## src/rtl/mc14500_pkg.sv

```systemverilog
// Shared definitions for the MC14500B-style control core.
// Contents:
//   pc_op_t        - sequencer operation issued by the instruction decoder
//   PC_ADDR_W      - default program address width
//   PC_STACK_DEPTH - default return-stack depth
package mc14500_pkg;

  typedef enum logic [2:0] {
    PC_INC  = 3'd0,
    PC_SKIP = 3'd1,
    PC_JMP  = 3'd2,
    PC_CALL = 3'd3,
    PC_RET  = 3'd4,
    PC_HOLD = 3'd5
  } pc_op_t;

  localparam int unsigned PC_ADDR_W      = 12;
  localparam int unsigned PC_STACK_DEPTH = 4;

endpackage

```

## src/rtl/pc_sequencer_if.sv

```systemverilog
// Decoder <-> sequencer bus.
// Signals:
//   en, op, target        - request from the decoder (master drives)
//   pc                    - current program address
//   stack_lvl             - occupied return-stack entries
//   stack_full/stack_empt - stack level flags
//   ovf_pulse/unf_pulse   - one-cycle CALL-while-full / RET-while-empty pulses
//   err_sticky            - latched error, cleared only by reset
interface pc_sequencer_if
  import mc14500_pkg::*;
#(
  parameter int unsigned ADDR_W      = PC_ADDR_W,
  parameter int unsigned STACK_DEPTH = PC_STACK_DEPTH,
  localparam int unsigned LVL_W      = $clog2(STACK_DEPTH + 1)
);

  logic              en;
  pc_op_t            op;
  logic [ADDR_W-1:0] target;
  logic [ADDR_W-1:0] pc;
  logic [LVL_W-1:0]  stack_lvl;
  logic              stack_full;
  logic              stack_empt;
  logic              ovf_pulse;
  logic              unf_pulse;
  logic              err_sticky;

  modport master (
    output en, op, target,
    input  pc, stack_lvl, stack_full, stack_empt, ovf_pulse, unf_pulse, err_sticky
  );

  modport slave (
    input  en, op, target,
    output pc, stack_lvl, stack_full, stack_empt, ovf_pulse, unf_pulse, err_sticky
  );

endinterface

```

## src/rtl/ret_stack.sv

```systemverilog
// Return-address LIFO with registered storage.
// Ports:
//   clk, rst  - clock and synchronous active-high reset (empties the stack)
//   i_push    - write i_din on top; ignored when full
//   i_pop     - discard top entry; ignored when empty
//   i_din     - address to push
//   o_dout    - current top of stack (entry 0 when empty)
//   o_lvl     - occupied entries
//   o_full    - o_lvl == DEPTH
//   o_empty   - o_lvl == 0
module ret_stack #(
  parameter int unsigned ADDR_W  = 12,
  parameter int unsigned DEPTH   = 4,
  localparam int unsigned LVL_W  = $clog2(DEPTH + 1),
  localparam int unsigned IDX_W  = (DEPTH > 1) ? $clog2(DEPTH) : 1
) (
  input  logic              clk,
  input  logic              rst,
  input  logic              i_push,
  input  logic              i_pop,
  input  logic [ADDR_W-1:0] i_din,
  output logic [ADDR_W-1:0] o_dout,
  output logic [LVL_W-1:0]  o_lvl,
  output logic              o_full,
  output logic              o_empty
);

  logic [ADDR_W-1:0] r_mem [DEPTH];
  logic [LVL_W-1:0]  r_lvl;
  logic              w_full;
  logic              w_empty;
  logic              w_do_push;
  logic              w_do_pop;
  logic [IDX_W-1:0]  w_wr_idx;
  logic [IDX_W-1:0]  w_rd_idx;

  assign w_full    = (r_lvl == LVL_W'(DEPTH));
  assign w_empty   = (r_lvl == '0);
  assign w_do_push = i_push && !w_full;
  assign w_do_pop  = i_pop && !w_empty;
  // Indices only matter when the guarded operation is legal, so truncation is safe.
  assign w_wr_idx  = IDX_W'(r_lvl);
  assign w_rd_idx  = w_empty ? '0 : IDX_W'(r_lvl - LVL_W'(1));

  always_ff @(posedge clk) begin
    if (rst) begin
      r_lvl <= '0;
    end else if (w_do_push) begin
      r_lvl <= r_lvl + LVL_W'(1);
    end else if (w_do_pop) begin
      r_lvl <= r_lvl - LVL_W'(1);
    end
  end

  // Contents are don't-care after reset; popped entries are left in place.
  always_ff @(posedge clk) begin
    if (w_do_push) begin
      r_mem[w_wr_idx] <= i_din;
    end
  end

  assign o_dout  = r_mem[w_rd_idx];
  assign o_lvl   = r_lvl;
  assign o_full  = w_full;
  assign o_empty = w_empty;

endmodule

```

## src/rtl/pc_sequencer.sv

```systemverilog
// Program-address sequencer: increment, skip, jump, call/return through a
// return-address stack, and hold, with overflow/underflow reporting.
// Ports:
//   clk  - single clock
//   rst  - synchronous active-high reset (pc <= RESET_VECTOR, stack emptied, errors cleared)
//   bus  - pc_sequencer_if slave: en/op/target in; pc, stack status, error flags out
module pc_sequencer
  import mc14500_pkg::*;
#(
  parameter int unsigned       ADDR_W       = PC_ADDR_W,
  parameter int unsigned       STACK_DEPTH  = PC_STACK_DEPTH,
  parameter logic [ADDR_W-1:0] RESET_VECTOR = '0,
  localparam int unsigned      LVL_W        = $clog2(STACK_DEPTH + 1)
) (
  input logic           clk,
  input logic           rst,
  pc_sequencer_if.slave bus
);

  logic [ADDR_W-1:0] r_pc;
  logic              r_ovf;
  logic              r_unf;
  logic              r_err;

  logic [ADDR_W-1:0] w_pc_next;
  logic [ADDR_W-1:0] w_pc_inc;
  logic [ADDR_W-1:0] w_pc_skip;
  logic              w_push;
  logic              w_pop;
  logic              w_ovf;
  logic              w_unf;
  logic [ADDR_W-1:0] w_stk_top;
  logic [LVL_W-1:0]  w_stk_lvl;
  logic              w_stk_full;
  logic              w_stk_empty;

  // Widths wrap modulo 2**ADDR_W, including the pushed return address.
  assign w_pc_inc  = r_pc + ADDR_W'(1);
  assign w_pc_skip = r_pc + ADDR_W'(2);

  always_comb begin
    w_pc_next = r_pc;
    w_push    = 1'b0;
    w_pop     = 1'b0;
    w_ovf     = 1'b0;
    w_unf     = 1'b0;
    if (bus.en) begin
      case (bus.op)
        PC_INC:  w_pc_next = w_pc_inc;
        PC_SKIP: w_pc_next = w_pc_skip;
        PC_JMP:  w_pc_next = bus.target;
        PC_CALL: begin
          if (w_stk_full) begin
            w_pc_next = w_pc_inc;
            w_ovf     = 1'b1;
          end else begin
            w_pc_next = bus.target;
            w_push    = 1'b1;
          end
        end
        PC_RET: begin
          if (w_stk_empty) begin
            w_pc_next = w_pc_inc;
            w_unf     = 1'b1;
          end else begin
            w_pc_next = w_stk_top;
            w_pop     = 1'b1;
          end
        end
        default: w_pc_next = r_pc;  // PC_HOLD and undefined encodings
      endcase
    end
  end

  always_ff @(posedge clk) begin
    if (rst) begin
      r_pc  <= RESET_VECTOR;
      r_ovf <= 1'b0;
      r_unf <= 1'b0;
      r_err <= 1'b0;
    end else begin
      r_pc  <= w_pc_next;
      r_ovf <= w_ovf;
      r_unf <= w_unf;
      r_err <= r_err | w_ovf | w_unf;
    end
  end

  ret_stack #(
    .ADDR_W (ADDR_W),
    .DEPTH  (STACK_DEPTH)
  ) u_ret_stack (
    .clk     (clk),
    .rst     (rst),
    .i_push  (w_push),
    .i_pop   (w_pop),
    .i_din   (w_pc_inc),
    .o_dout  (w_stk_top),
    .o_lvl   (w_stk_lvl),
    .o_full  (w_stk_full),
    .o_empty (w_stk_empty)
  );

  assign bus.pc         = r_pc;
  assign bus.stack_lvl  = w_stk_lvl;
  assign bus.stack_full = w_stk_full;
  assign bus.stack_empt = w_stk_empty;
  assign bus.ovf_pulse  = r_ovf;
  assign bus.unf_pulse  = r_unf;
  assign bus.err_sticky = r_err;

endmodule

```

## src/flat_wrapper.sv

```systemverilog
// flat-port wrapper written by rule: the top's interface ports become plain ports
module pc_sequencer_flat import mc14500_pkg::*;
#(
  parameter int unsigned       ADDR_W       = PC_ADDR_W,
  parameter int unsigned       STACK_DEPTH  = PC_STACK_DEPTH,
  parameter logic [ADDR_W-1:0] RESET_VECTOR = '0,
  localparam int unsigned      LVL_W        = $clog2(STACK_DEPTH + 1)
)
  (clk, rst, bus_en, bus_op, bus_target, bus_pc, bus_stack_lvl, bus_stack_full, bus_stack_empt, bus_ovf_pulse, bus_unf_pulse, bus_err_sticky);
  pc_sequencer_if #(.ADDR_W(ADDR_W), .STACK_DEPTH(STACK_DEPTH)) bus_i ();
  input logic clk;
  input logic rst;
  input wire logic [$bits(bus_i.en)-1:0] bus_en;
  input wire logic [$bits(bus_i.op)-1:0] bus_op;
  input wire logic [$bits(bus_i.target)-1:0] bus_target;
  output wire logic [$bits(bus_i.pc)-1:0] bus_pc;
  output wire logic [$bits(bus_i.stack_lvl)-1:0] bus_stack_lvl;
  output wire logic [$bits(bus_i.stack_full)-1:0] bus_stack_full;
  output wire logic [$bits(bus_i.stack_empt)-1:0] bus_stack_empt;
  output wire logic [$bits(bus_i.ovf_pulse)-1:0] bus_ovf_pulse;
  output wire logic [$bits(bus_i.unf_pulse)-1:0] bus_unf_pulse;
  output wire logic [$bits(bus_i.err_sticky)-1:0] bus_err_sticky;
  assign bus_i.en = bus_en;
  assign bus_i.op = bus_op;
  assign bus_i.target = bus_target;
  assign bus_pc = bus_i.pc;
  assign bus_stack_lvl = bus_i.stack_lvl;
  assign bus_stack_full = bus_i.stack_full;
  assign bus_stack_empt = bus_i.stack_empt;
  assign bus_ovf_pulse = bus_i.ovf_pulse;
  assign bus_unf_pulse = bus_i.unf_pulse;
  assign bus_err_sticky = bus_i.err_sticky;
  pc_sequencer #(.ADDR_W(ADDR_W), .STACK_DEPTH(STACK_DEPTH), .RESET_VECTOR(RESET_VECTOR)) u_core (.clk(clk), .rst(rst), .bus(bus_i));
endmodule
```

## config.mk

```make
export PLATFORM = ihp-sg13g2
export DESIGN_NAME = pc_sequencer_flat
export DESIGN_NICKNAME = d
export VERILOG_FILES = /design/src/rtl/mc14500_pkg.sv /design/src/rtl/pc_sequencer_if.sv /design/src/rtl/ret_stack.sv /design/src/rtl/pc_sequencer.sv /design/src/flat_wrapper.sv
export SDC_FILE = /design/constraint.sdc
export NUM_CORES = 1
export LEC_CHECK = 0
export ABC_CLOCK_PERIOD_IN_PS = 3500
export BUFFER_PORTS_ARGS = -buffer_cell sg13g2_buf_2
export CAP_MARGIN = 20
export CORE_ASPECT_RATIO = 1.25
export CORE_UTILIZATION = 50
export DETAILED_ROUTE_END_ITERATION = 12
export PLACE_DENSITY = 0.69
export REMOVE_ABC_BUFFERS = 1
export SYNTH_ARGS = -nofsm -noshare
export SYNTH_HDL_FRONTEND = slang
export SYNTH_SLANG_ARGS = --single-unit
```

## constraint.sdc

```tcl
create_clock -name clk -period 3.5 [get_ports clk]
set_input_delay 0.35 -clock clk [delete_from_list [all_inputs] [get_ports clk]]
set_output_delay 0.35 -clock clk [all_outputs]
set_load 0.02 [all_outputs]
```

Word level (Yosys, flattened, before mapping)

Memory sizes are Yosys's and may differ from the RTL's.
Cells that the tools add are included.

Add/subtract/negate cells: 4
Equal/unequal tests: 5
Muxes and demuxes: 20
Bitwise logic cells: 2
Reductions and logical operators: 9

Operators with widths:

| operator              | number |
|---|---|
| $pmux 12 s5           | 1 |
| $mux 12               | 2 |
| $mux 1                | 14 |
| $add 12x1->12 const B | 1 |
| $add 12x2->12 const B | 1 |
| $eq 3x2->1 const B    | 2 |
| $eq 3x3->1 const B    | 2 |
| $logic_not 3->1       | 2 |
| $mux 3                | 2 |
| $reduce_bool 5->1     | 1 |
| $add 3x1->3 const B   | 1 |
| $eq 3x1->1 const B    | 1 |
| $sub 3x1->3 const B   | 1 |
| $logic_and 1x1->1     | 2 |
| $logic_not 1->1       | 2 |
| $mux 2                | 1 |
| $or 1x1->1            | 2 |
| $reduce_and 2->1      | 1 |
| $reduce_bool 2->1     | 1 |

Flip-flop bits (word level): 18
RAM bits: 48
Input bits: 18
Output and inout bits: 20
Logic and storage cells: 46
Memories kept: 1

Memory list:

| name                     | words | bits a word | rd ports | clocked after Yosys merged registers in | wr ports | RTL line        | text |
|---|---|---|---|---|---|---|---|
| u_core.u_ret_stack.r_mem | 4     | 12          | 1        | 0                                       | 1        | ret_stack.sv:28 | `logic [ADDR_W-1:0] r_mem [DEPTH];` |

Longest topological paths before layout

Gate-level depths: netlist of run 1.

Depth after elaboration: 7
Gate-level depth with buffers: 8
Gate-level depth less buffers: 5

Hierarchy

Synthesis of run 1 repeated with hierarchy kept, for this count alone.

Cell total of the unflattened synthesis: 348
Area, all modules: 7081.5 µm²

Modules (own cells, without submodules):

| module       | times used | cells an instance | area each (µm²) | sequential area each (µm²) |
|---|---|---|---|---|
| ret_stack    | 1          | 161               | 4530.6          | 2498.4 |
| pc_sequencer | 1          | 187               | 2550.9          | 734.8 |

Least setup slack after synthesis of run 1

No wires, ideal clock.

Path kind: register -> register
Start: reg u_core.r_pc[2], in the netlist u_core.bus.pc[2]
End: reg u_core.r_pc[8], in the netlist u_core.bus.pc[8]
Setup time: 0.138 ns
Arrival: 1.074 ns
Data required time: 3.362 ns
Slack: 2.288 ns
Cell stages (with the launch flop): 8
Path buffers: 2
Period minus slack after synthesis: 1.212 ns
Cell sequence: dfrbpq_1 > buf_8 > nand4_1 > buf_4 > or4_1 > xnor2_1 > a22oi_1 > a221oi_1

Cells in the longest elaborated chain, start to end: 3
Elaborated cells on any way between the ends: 5
Classes of those cells: add/sub: 2; mux: 3

RTL lines:

| what                              | RTL line                               | text |
|---|---|---|
| start: declaration                | pc_sequencer.sv:20                     | `logic [ADDR_W-1:0] r_pc;` |
| start signal: assignment          | pc_sequencer.sv:82                     | `r_pc <= w_pc_next;` |
| $add 12x1->12                     | pc_sequencer.sv:38                     | `assign w_pc_inc = r_pc + ADDR_W'(1);` |
| $mux 12, on equally long branches | pc_sequencer.sv:62, pc_sequencer.sv:53 |  |
| $pmux 12 s5 (*)                   | pc_sequencer.sv:48                     | `case (bus.op)` |

Every way passes the cells marked *; elsewhere a longest branch is shown, timed or not.
A chain may end at the register's enable or synchronous reset.

Worst setup path after layout of run 1

Start: reg u_core.u_ret_stack.r_lvl[0], in the netlist u_core.u_ret_stack.o_lvl[0]
End: out bus_stack_full

Cells in the longest elaborated chain, start to end: 1

RTL lines:

| what                     | RTL line           | text |
|---|---|---|
| start: declaration       | ret_stack.sv:29    | `logic [LVL_W-1:0] r_lvl;` |
| start signal: assignment | ret_stack.sv:49    | `r_lvl <= r_lvl + LVL_W'(1);` |
| start signal: assignment | ret_stack.sv:51    | `r_lvl <= r_lvl - LVL_W'(1);` |
| $eq 3x3->1               | ret_stack.sv:37    | `assign w_full = (r_lvl == LVL_W'(DEPTH));` |
| end: declaration         | flat_wrapper.sv:18 | `output wire logic [$bits(bus_i.stack_full)-1:0] bus_stack_full;` |

No other way between the ends.

==> summary.txt, run 1 <==
Pwr
  – VDD IR max: 2976 uV
  – Flop pwr share: 59.9%
  – Switching Fraction: 19.86%
  – Psw: 0.3962 mW
  – Static Leakage: 368.0 nW
  – PnR Total Power: 1.995 mW
  – Comb pwr share: 10.6%
  – Clock power frac: 29.5%
  – Power per cell area: 245.6 mW/mm^2
  – Internal cell power: 1.598 mW

Synth
  – Syn avg cell area: 15.75 sq um
  – Synth Cell Area: 0.006978 sq mm
  – Post-synthesis compound-gate area fraction: 19.42%
  – Count of cell types in the netlist: 34
  – Post-synthesis xor/xnor area fraction: 5.616%
  – Post-synthesis mux area share: 2.132%
  – Top FF cell, synth: dfrbpq_1
  – Simple-Gate Fraction of Synth Area: 18.88%
  – Post-synthesis sequential area ratio: 46.34%
  – Post-synthesis cell count: 443
  – Largest family of logic cells by synthesized area: compound AO/OA/AOI/OAI gates
  – Ys Warns: 1
  – Register bit total from synthesis: 66

Setup path
  – Delay-heaviest family, CP: simple AND/OR/NAND/NOR gates
  – Critical Path Fanout Max: 8
  – Crit path required time: 3.15 ns
  – Crit path kind: flop to primary output
  – Max incr delay on CP: 0.25 ns
  – Worst path bufs/invs: 2
  – Slowest stage cell, crit path: dfrbpq_1
  – CP arrival: 1.34 ns
  – Worst Setup Start Kind: flop
  – Cells along the critical path: buf_1 -> nor2_1 -> and2_1 -> buf_2
  – Crit end category: primary output

STA
  – Max-fanout violation count: 1
  – Setup-failing EPs final: 0
  – Min Tclk post-route: 1.685 ns
  – Slew @ Worst Pin: 0.2945 ns
  – Worst slew margin: 88.25%
  – Max Freq: 0.5933 GHz
  – Max-slew violation count: 0
  – Setup TNS: 0 ns
  – RSZ-0062 raised after global routing: false
  – Tcrit/Tclk final: 48.15%
  – Fin. Hold Viols: 0
  – Clock Skews: 0.005203 ns

Cells and area
  – Nets: 580
  – Inserted Diodes: 0
  – Fill cells: 761
  – Area growth from synthesis to final layout: 16.41%
  – Layout cell share with drive strength beyond 1: 10.63%
  – Commonest non-fill, non-tap cells in the layout: dfrbpq_1, tiehi, a21oi_1
  – Post-route design area: 0.008123 sq mm

Detailed routing
  – Via-per-instance ratio: 6.110
  – Via count: 3507
  – Post-DRT Antenna Nets: 0
  – DR WL/cell: 25.16 microns
  – DR DRC count: 0
  – Number of DRC markers in iteration 0: 255
  – Drt total wl: 14.44 mm
  – First-pass iteration count of the detailed router: 5

Global route
  – Routing usage on Metal3: 13.30%
  – Grt Metal2 use: 23.15%
  – GR Util Metal4: 0.1939%
  – Largest net degree at the start of global routing: 17
  – GRT busiest layer: Metal2
  – Antenna violations before repair: 0
  – GR Util All Layers: 8.888%
  – GRT overflow: 0
  – Vias in the first global route: 3479
  – First-pass GRT wire length: 23.08 mm

Clock tree
  – CTS tree: done
  – CTS buffer count: 17
  – Clock Tree Root: buf_4
  – Number of post-CTS setup repair buffers: 0
  – Clock transition at path regs: 0.03 ns
  – # resized after CTS: 0
  – Clk Latency, worst-skew pair: 0.33 ns
  – H-tree Lvls: 4
  – Cts-stage hold buffer count: 0
  – Clock sinks: 66
  – Clock buffer depth: 2

Floorplan
  – Num ports: 38
  – Rows: 34
  – Initial Util: 51.65%
  – Core footprint: 0.01351 sq mm
  – Die area: 0.02350 sq mm
  – Tapcells: 0
  – Die width: 140.7 microns
  – Die height: 167.1 microns

Run status
  – Failing checks: max-fanout violations
  – Run status: complete, but fails checks

Place
  – Dpl cell area: 0.007655 sq mm
  – Final Wtd Congestion: 0.4868
  – I/O Buffers: 37
  – DPL Wire Length: 11.14 mm

Min path
  – Hold WC Path Type: input pin to flop

Run
  – Max cap viols: 0
==> power groups by stage <==
stage	Clock (mW)	Combinational [mW]	Sequential (mW)
after detailed placement	0	0.207	1.20
final	0.589	0.211	1.19
after global placement	0	0.203	1.20
after CTS	0.598	0.209	1.20
after floorplan	0	0.136	1.20
after global routing	0.633	0.239	1.20
==> routing by layer <==
layer   routed length [microns]  up-vias  share of wire, %
Metal4                      719        0               5.0
Metal5                        0        -                 0
Metal3                     6199      109                43
Metal2                     7523     1622                52
Metal1                        -     1776                 -
==> cells by family (layout without fill, tap and decap cells) <==
family | count (synthesis) | count (layout)
AO/OA/AOI/OAI | 130 | 130
XOR/XNOR | 27 | 27
buffers and inverters | 62 | 128
flip-flops | 66 | 66
multiplexers | 6 | 6
other | 1 | 66
AND/OR/NAND/NOR | 151 | 151
==> through the flow <==
stage | utilization [%] | hold slack (ns) | setup WS, ns | instances
6_report | 60.13 | 0.2252 | 1.815 | 574
2_1_floorplan | - | 0.2793 | 2.029 | 469
4_1_cts | 60.13 | 0.2126 | 1.798 | 574
3_5_place_dp | 56.66 | 0.2914 | 1.713 | 543
3_3_place_gp | 56.66 | 0.2901 | 1.746 | 543
5_1_grt | 60.13 | 0.2197 | 1.704 | 574
==> worst paths after layout <==
path	start	to	slack [ns]	cells past startpoint
setup / recovery	u_core.u_ret_stack.o_lvl[0]	bus_stack_full	1.81	4
hold reg to reg	u_core.u_ret_stack.r_mem[1][11]	u_core.u_ret_stack.r_mem[1][11]	0.30	2
hold / removal	rst	u_core.bus.pc[0]	0.23	2
setup reg to reg	u_core.u_ret_stack.o_lvl[0]	u_core.bus.pc[3]	1.89	7
==> registers in the layout, summed over array words and instances (netlist names) <==
name / flops
u_core.u_ret_stack.r_mem: 48
u_core.bus.unf_pulse: 1
u_core.bus.pc: 12
u_core.bus.err_sticky: 1
u_core.u_ret_stack.o_lvl: 3
u_core.bus.ovf_pulse: 1
==> area by class of cell <==
type	count	area (sq um)	area share [%]
multi-input combinational	314	3213	39.56
inverter	23	125.2	1.541
timing repair buffer	74	604.2	7.438
tie	66	479.0	5.897
sequential	66	3233	39.80
clock inverter	14	76.20	0.9381
clock buffer	17	391.9	4.825
==> Yosys cell counts, drive strengths merged (11+ instances only) <==
cell type / n / share of area (%)
a21oi: 60 / 7.8
a221oi: 23 / 4.8
and2: 11 / 1.4
buf: 39 / 5.7
dfrbpq: 66 / 46
inv: 23 / 1.8
nand2: 18 / 1.9
nand2b: 15 / 2.0
nand3: 15 / 2.0
nor2: 53 / 5.7
nor3: 12 / 1.8
o21ai: 29 / 3.8
xnor2: 25 / 5.2
Power figures use the tool's default switching activity.
==> run 2, diff against run 1 <==
--- a/config.mk
+++ b/config.mk
@@ -5,7 +5,8 @@
 export SDC_FILE = /design/constraint.sdc
 export NUM_CORES = 1
 export LEC_CHECK = 0
-export ABC_CLOCK_PERIOD_IN_PS = 3500
+export ABC_AREA = 1
+export ABC_CLOCK_PERIOD_IN_PS = 1600
 export BUFFER_PORTS_ARGS = -buffer_cell sg13g2_buf_2
 export CAP_MARGIN = 20
 export CORE_ASPECT_RATIO = 1.25
==> constraint.sdc (replaced) <==
create_clock -name clk -period 1.6 [get_ports clk]
set_input_delay 0.16 -clock clk [delete_from_list [all_inputs] [get_ports clk]]
set_output_delay 0.16 -clock clk [all_outputs]
set_load 0.02 [all_outputs]
==> run 2 against run 1 <==
Net effect: the flow still finishes with violations (max-fanout violations); worst hold slack worse by 0.18 ns; first-iteration DRC count down 20%; flip-flop and latch count unchanged; synthesized area down 0.21%; wire length up 2.5%; non-clock buffer count up 3; power up 120%; final area up 0.92%; die area down 0.16%.
==> summary.txt, run 2 <==
Run status
  – Run status: complete, but fails checks
  – Failing checks: max-fanout violations

Detailed routing
  – First-pass iteration count of the detailed router: 5
  – Via-per-instance ratio: 5.696
  – Number of DRC markers in iteration 0: 203
  – DR WL/cell: 23.09 microns
  – DR DRC count: 0
  – Post-DRT Antenna Nets: 0
  – Via count: 3651
  – Drt total wl: 14.80 mm

Cells and area
  – Nets: 647
  – Commonest non-fill, non-tap cells in the layout: nand2_1, inv_1, dfrbpq_1, tiehi, a21oi_1
  – Total area of sequential cells: 0.003233 sq mm
  – Inserted Diodes: 0
  – Area growth from synthesis to final layout: 17.72%
  – Leading cell type in the layout, fill and taps excluded: nand2_1
  – Biggest register: u_core.u_ret_stack.r_mem
  – Fill cells: 799
  – Multi-input logic area: 0.003048 sq mm
  – Max reg flops: 48
  – Layout cell share with drive strength beyond 1: 12.64%

STA
  – Slew @ Worst Pin: 0.3296 ns
  – Min Tclk post-route: 1.380 ns
  – Setup-failing EPs final: 0
  – Worst slew margin: 86.85%
  – Max Freq: 0.7245 GHz
  – Fin. Hold Viols: 0
  – RSZ-0062 raised after global routing: false
  – Setup TNS: 0 ns
  – Tcrit/Tclk final: 86.26%
  – Max-fanout violation count: 1
  – Max-slew violation count: 0
  – Min Hold Slack: 0.04585 ns
  – Clock Skews: 0.004178 ns

Min path
  – Hold Crit Depth: 3
  – Hold Path Origin: bus_en
  – Hold WC Path Type: input pin to flop
  – Hold Path Sink: u_core.bus.unf_pulse

Setup path
  – R2R setup slack: 0.22 ns
  – FF-to-FF Start: u_core.bus.pc[2]
  – Worst Setup Start Kind: flop
  – Critical Path Fanout Max: 8
  – FF-to-FF path depth: 8
  – R2R Path End: u_core.bus.pc[10]
  – Crit end category: flop
  – Cell mode on critical path: nand3_1
  – CP arrival: 1.60 ns
  – Crit path required time: 1.82 ns
  – Delay-heaviest family, CP: simple AND/OR/NAND/NOR gates
  – Crit path kind: flop to flop
  – Worst path bufs/invs: 1
  – Max incr delay on CP: 0.26 ns
  – Slowest stage cell, crit path: dfrbpq_1
  – Launch point of the worst path: u_core.bus.pc[2]
  – Cells along the critical path: nand2_2 -> nor3_2 -> buf_1 -> nand3_1 -> nand2_2 -> nand3_1 -> nand3_1 -> a21oi_2

Clock tree
  – H-tree Lvls: 4
  – Clock buffer depth: 2
  – Clk Latency, worst-skew pair: 0.34 ns
  – CTS buffer count: 17
  – Clock sinks: 66
  – Number of post-CTS setup repair buffers: 0
  – CTS tree: done
  – Clock Tree Root: buf_4
  – Clock transition at path regs: 0.04 ns

Pwr
  – Comb pwr share: 11.7%
  – Psw: 0.9107 mW
  – Clock power frac: 29.4%
  – VDD IR max: 5608 uV
  – Internal cell power: 3.478 mW
  – Switching Fraction: 20.75%
  – PnR Total Power: 4.389 mW
  – Static Leakage: 355.9 nW
  – Power per cell area: 535.5 mW/mm^2
  – Flop pwr share: 58.9%

Global route
  – Vias in the first global route: 3603
  – Antenna violations before repair: 0
  – Largest net degree at the start of global routing: 17
  – GR Util All Layers: 8.846%
  – GRT overflow: 0
  – First-pass GRT wire length: 23.07 mm

Place
  – I/O Buffers: 37
  – DPL Wire Length: 11.59 mm
  – Final Wtd Congestion: 0.5016

Synth
  – Synth Cell Area: 0.006964 sq mm
  – Ys Warns: 1
  – Post-synthesis xor/xnor area fraction: 1.251%
  – Post-synthesis mux area share: 0.7817%
  – Count of cell types in the netlist: 26
  – Post-synthesis cell count: 496
  – Top FF cell, synth: dfrbpq_1
  – Post-synthesis sequential area ratio: 46.43%
  – Synth top area share: 46.43%
  – Cell with the most instances after synthesis: nand2_1
  – Synth top cells by count: nand2_1, dfrbpq_1, a21oi_1
  – Post-synth top area cell: dfrbpq_1
  – Largest family of logic cells by synthesized area: simple AND/OR/NAND/NOR gates
  – Syn avg cell area: 14.04 sq um
  – Register bit total from synthesis: 66
  – Post-synthesis compound-gate area fraction: 17.77%
  – Ranking of synthesized cells by area: dfrbpq_1, a21oi_1, o21ai_1
  – Simple-Gate Fraction of Synth Area: 23.97%

Run
  – Max cap viols: 0

Floorplan
  – Initial Util: 51.54%
  – Die area: 0.02347 sq mm
  – Die width: 140.6 microns
  – Die height: 166.9 microns
  – Rows: 34
  – Tapcells: 0
  – Num ports: 38
  – Core footprint: 0.01351 sq mm
## run 2: cell count changes after synthesis, moves of 8 or more
cell,previous run,this run
a221oi_1,23,0
a22oi_1,8,0
and2_1,11,0
buf_2,22,14
inv_1,23,54
nand2_1,17,72
nand3_1,15,41
o21ai_1,29,61
or2_1,8,0
xnor2_1,25,3
## run 2: repair_timing
| item | 4_1_cts | 5_1_grt |
|---|---|---|
| gates resized for setup | 0 | 0 |
| endpoints found under the setup margin | 0 | 0 |
| hold buffers | 1 | 0 |
| hold endpoints to repair | 4 | 0 |
## run 2: power groups by stage
| stage | combinational, mW | sequential (mW) | clock (mW) |
|---|---|---|---|
| 6_report | 0.513 | 2.59 | 1.29 |
| 3_3_place_gp | 0.498 | 2.61 | 0 |
| 4_1_cts | 0.512 | 2.59 | 1.32 |
| 5_1_grt | 0.580 | 2.60 | 1.39 |
| 2_1_floorplan | 0.331 | 2.60 | 0 |
| 3_5_place_dp | 0.507 | 2.61 | 0 |
## run 2: worst max path at each step
stage,end,slack [ns],depth (start not counted)
5_1_grt,u_core.bus.pc[10],0.09,8
3_5_place_dp,u_core.u_ret_stack.r_mem[2][9],0.19,8
6_report,u_core.bus.pc[10],0.22,8
2_1_floorplan,u_core.bus.pc[5],0.17,6
4_1_cts,u_core.bus.pc[10],0.24,8
3_3_place_gp,u_core.u_ret_stack.r_mem[2][5],0.21,7
## run 2: area by class of cell
cell class | instances | area share, %
Clock buffer | 17 | 4.781
Clock inverter | 14 | 0.9296
Inverter | 57 | 3.896
Multi-Input combinational cell | 344 | 37.18
Sequential cell | 66 | 39.44
Tie cell | 66 | 5.843
Timing Repair Buffer | 77 | 7.924
## run 2: routing by layer
layer   wire length (microns)  GRT usage [%]
Metal5                     16              0
Metal4                    820         0.6592
Metal3                   6323          13.78
Metal2                   7642          21.87
## run 2: kinds of logic after synthesis
family / Yosys count
buffers and inverters: 85
other: 1
DFF: 66
xor gates and xnor gates: 6
and+or+nand+nor: 203
muxes: 3
AOI/OAI and AO/OA: 132
## run 2: stage by stage
step	util [%]	setup slack, ns	instance area, sq um	cells
final	60.68	0.2198	8197	641
after global routing	60.68	0.08908	8197	641
after CTS	60.68	0.2388	8197	641
after detailed placement	57.09	0.1914	7713	609
after global placement	57.09	0.2111	7713	609
after floorplan	-	0.1667	7080	533
## run 2: worst register-to-register path, stage by stage, from the launching register on
cell and delay, ns:
dfrbpq_1 0.26, nand2_2 0.14, nor3_2 0.11, buf_1 0.18, nand3_1 0.15, nand2_2 0.06, nand3_1 0.21, nand3_1 0.10
a21oi_2 0.06
==> run 3, diff against run 2 <==
--- a/config.mk
+++ b/config.mk
@@ -6,13 +6,13 @@
 export NUM_CORES = 1
 export LEC_CHECK = 0
 export ABC_AREA = 1
-export ABC_CLOCK_PERIOD_IN_PS = 1600
+export ABC_CLOCK_PERIOD_IN_PS = 1260
 export BUFFER_PORTS_ARGS = -buffer_cell sg13g2_buf_2
 export CAP_MARGIN = 20
 export CORE_ASPECT_RATIO = 1.25
 export CORE_UTILIZATION = 50
 export DETAILED_ROUTE_END_ITERATION = 12
-export PLACE_DENSITY = 0.69
+export PLACE_DENSITY = 0.72
 export REMOVE_ABC_BUFFERS = 1
 export SYNTH_ARGS = -nofsm -noshare
 export SYNTH_HDL_FRONTEND = slang
==> constraint.sdc (replaced) <==
create_clock -name clk -period 1.26 [get_ports clk]
set_input_delay 0.126 -clock clk [delete_from_list [all_inputs] [get_ports clk]]
set_output_delay 0.126 -clock clk [all_outputs]
set_load 0.02 [all_outputs]
==> run 3 against run 2 <==
Net effect: the flow still finishes with violations (max-fanout violations); critical path depth stayed put; final cell count is 4.7% higher; maximum frequency is 19% higher; power is 28% higher.
==> summary.txt, run 3 (synthesis gave the netlist of run 2 again) <==
Pwr
  – Comb pwr share: 12.4%
  – Power per cell area: 656.5 mW/mm^2
  – Psw: 1.155 mW
  – Clock power frac: 29.1%
  – VDD IR max: 9837 uV
  – Switching Fraction: 20.61%
  – Internal cell power: 4.447 mW
  – Flop pwr share: 58.5%
  – Static Leakage: 351.2 nW

Detailed routing
  – Drt total wl: 14.84 mm
  – Post-DRT Antenna Nets: 0
  – Via-per-instance ratio: 5.608
  – First-pass iteration count of the detailed router: 4
  – Number of DRC markers in iteration 0: 203
  – DR DRC count: 0
  – Via count: 3763
  – DR WL/cell: 22.11 microns

Setup path
  – Worst Setup Start Kind: flop
  – FF-to-FF path depth: 8
  – R2R Path End: u_core.bus.pc[11]
  – R2R setup slack: 0.1 ns
  – CP arrival: 1.38 ns
  – Crit path kind: flop to flop
  – Critical Path Fanout Max: 8
  – Crit end category: flop
  – Crit path required time: 1.47 ns
  – FF-to-FF Start: u_core.bus.pc[1]

STA
  – Max Freq: 0.8594 GHz
  – Slew @ Worst Pin: 0.2382 ns
  – Setup-failing EPs final: 0
  – Worst slew margin: 90.50%
  – Min setup slack post-route: 0.09643 ns
  – Max-fanout violation count: 1
  – Min Tclk post-route: 1.164 ns
  – Tcrit/Tclk final: 92.35%
  – Fin. Hold Viols: 0
  – Clock Skews: 0.002447 ns
  – Max-slew violation count: 0

Floorplan
  – Initial Util: 51.54%
  – Die width: 140.6 microns
  – Tapcells: 0
  – Num ports: 38
  – Core footprint: 0.01351 sq mm
  – Rows: 34
  – Die height: 166.9 microns
  – Die area: 0.02347 sq mm

Place
  – Final Wtd Congestion: 0.4846
  – Dpl cell area: 0.007889 sq mm
  – Post-place setup slack: -0.004541 ns
  – DPL Wire Length: 11.41 mm
  – I/O Buffers: 37

Global route
  – GRT overflow: 0
  – Largest net degree at the start of global routing: 17
  – Antenna violations before repair: 0
  – Vias in the first global route: 3629
  – GR Util All Layers: 8.897%
  – First-pass GRT wire length: 23.25 mm

Min path
  – Hold Crit Depth: 3
  – Hold Path Origin: bus_en
  – Hold WC Path Type: input pin to flop
  – Hold Path Sink: u_core.bus.unf_pulse

Clock tree
  – Clock buffer depth: 2
  – Clock Tree Root: buf_4
  – CTS buffer count: 17
  – H-tree Lvls: 4
  – CTS tree: done
  – Clock transition at path regs: 0.03 ns
  – Clk Latency, worst-skew pair: 0.33 ns
  – Clock sinks: 66

Cells and area
  – Biggest register: u_core.u_ret_stack.r_mem
  – Post-route design area: 0.008533 sq mm
  – Commonest non-fill, non-tap cells in the layout: inv_1, nand2_1, tiehi
  – Max reg flops: 48
  – Inserted Diodes: 0
  – Area growth from synthesis to final layout: 22.54%
  – Layout cell share with drive strength beyond 1: 16.10%
  – Nets: 677

Run status
  – Failing checks: max-fanout violations
  – Run status: complete, but fails checks

Run
  – Max cap viols: 0
==> run 3: cell count changes in the layout (fill, tap and decap cells not counted), moves of 2 or more <==
cell | previous run | this run
buf_2 | 41 | 52
buf_4 | 2 | 4
inv_1 | 68 | 66
buf_8 | 16 | 19
buf_1 | 34 | 48
dfrbpq_1 | 66 | 63
nand2_2 | 6 | 12
nand2_1 | 72 | 66
dfrbpq_2 | 0 | 3
==> run 3: what timing repair did <==
item,CTS,global route
endpoints found under the hold margin,4,0
endpoints found under the setup margin,1,42
gates resized for setup,1,18
hold buffers,1,0
setup buffers,0,12
pin swaps,0,5
==> run 3: critical path: stages, from the launching register on <==
cell and delay (ns):
dfrbpq_1 0.19, nand2_2 0.10, nor3_2 0.14, buf_8 0.11
nand3_1 0.07, nand2_1 0.06, nand3_1 0.21, nand3_1 0.08
a21oi_1 0.07
==> run 3: metal layers <==
layer	wire length [microns]	track usage [%]	up-vias	share of wire (%)
Metal1	-	-	1949	-
Metal2	7453	22.64	1674	50
Metal3	6393	13.79	140	43
Metal4	989	0.09694	0	6.7
Metal5	0	0	-	0
==> run 3: through the flow <==
step           hold WS, ns  cells  setup TNS (ns)  power, mW  util, %
6_report           0.02432    671               0      5.602    63.16
5_1_grt           0.003220    671        -0.01255      5.835    63.16
4_1_cts            0.01307    659               0      5.599    61.99
3_5_place_dp        0.2838    627       -0.004541      3.964    58.39
3_3_place_gp        0.2802    627               0      3.941    58.39
2_1_floorplan       0.1787    533          -1.725      3.718        -
==> run 3: power by group through the flow <==
stage                     Combinational (mW)  Clock [mW]  Sequential (mW)
after floorplan                        0.420           0             3.30
after global placement                 0.648           0             3.29
after detailed placement               0.664           0             3.30
after CTS                              0.672        1.65             3.27
after global routing                   0.786        1.76             3.29
final                                  0.697        1.63             3.27
==> run 3: cell type report <==
type	instances	area, sq um
Timing Repair Buffer	107	950.7
Tie cell	66	479.0
Multi-Input combinational cell	344	3070
Sequential cell	66	3239
Clock inverter	14	76.20
Fill cell	741	4977
Inverter	57	326.6
Clock buffer	17	391.9
==> run 3: how the worst max path moves through the flow <==
| stage | start | cells past startpoint | endpoint |
|---|---|---|---|
| 5_1_grt | u_core.bus.pc[1] | 9 | u_core.bus.pc[9] |
| 2_1_floorplan | u_core.u_ret_stack.o_lvl[1] | 6 | u_core.bus.pc[5] |
| 6_report | u_core.bus.pc[1] | 8 | u_core.bus.pc[11] |
| 3_5_place_dp | u_core.u_ret_stack.o_lvl[1] | 9 | u_core.bus.pc[11] |
| 3_3_place_gp | u_core.u_ret_stack.o_lvl[1] | 9 | u_core.bus.pc[11] |
| 4_1_cts | u_core.u_ret_stack.o_lvl[1] | 9 | u_core.bus.pc[5] |
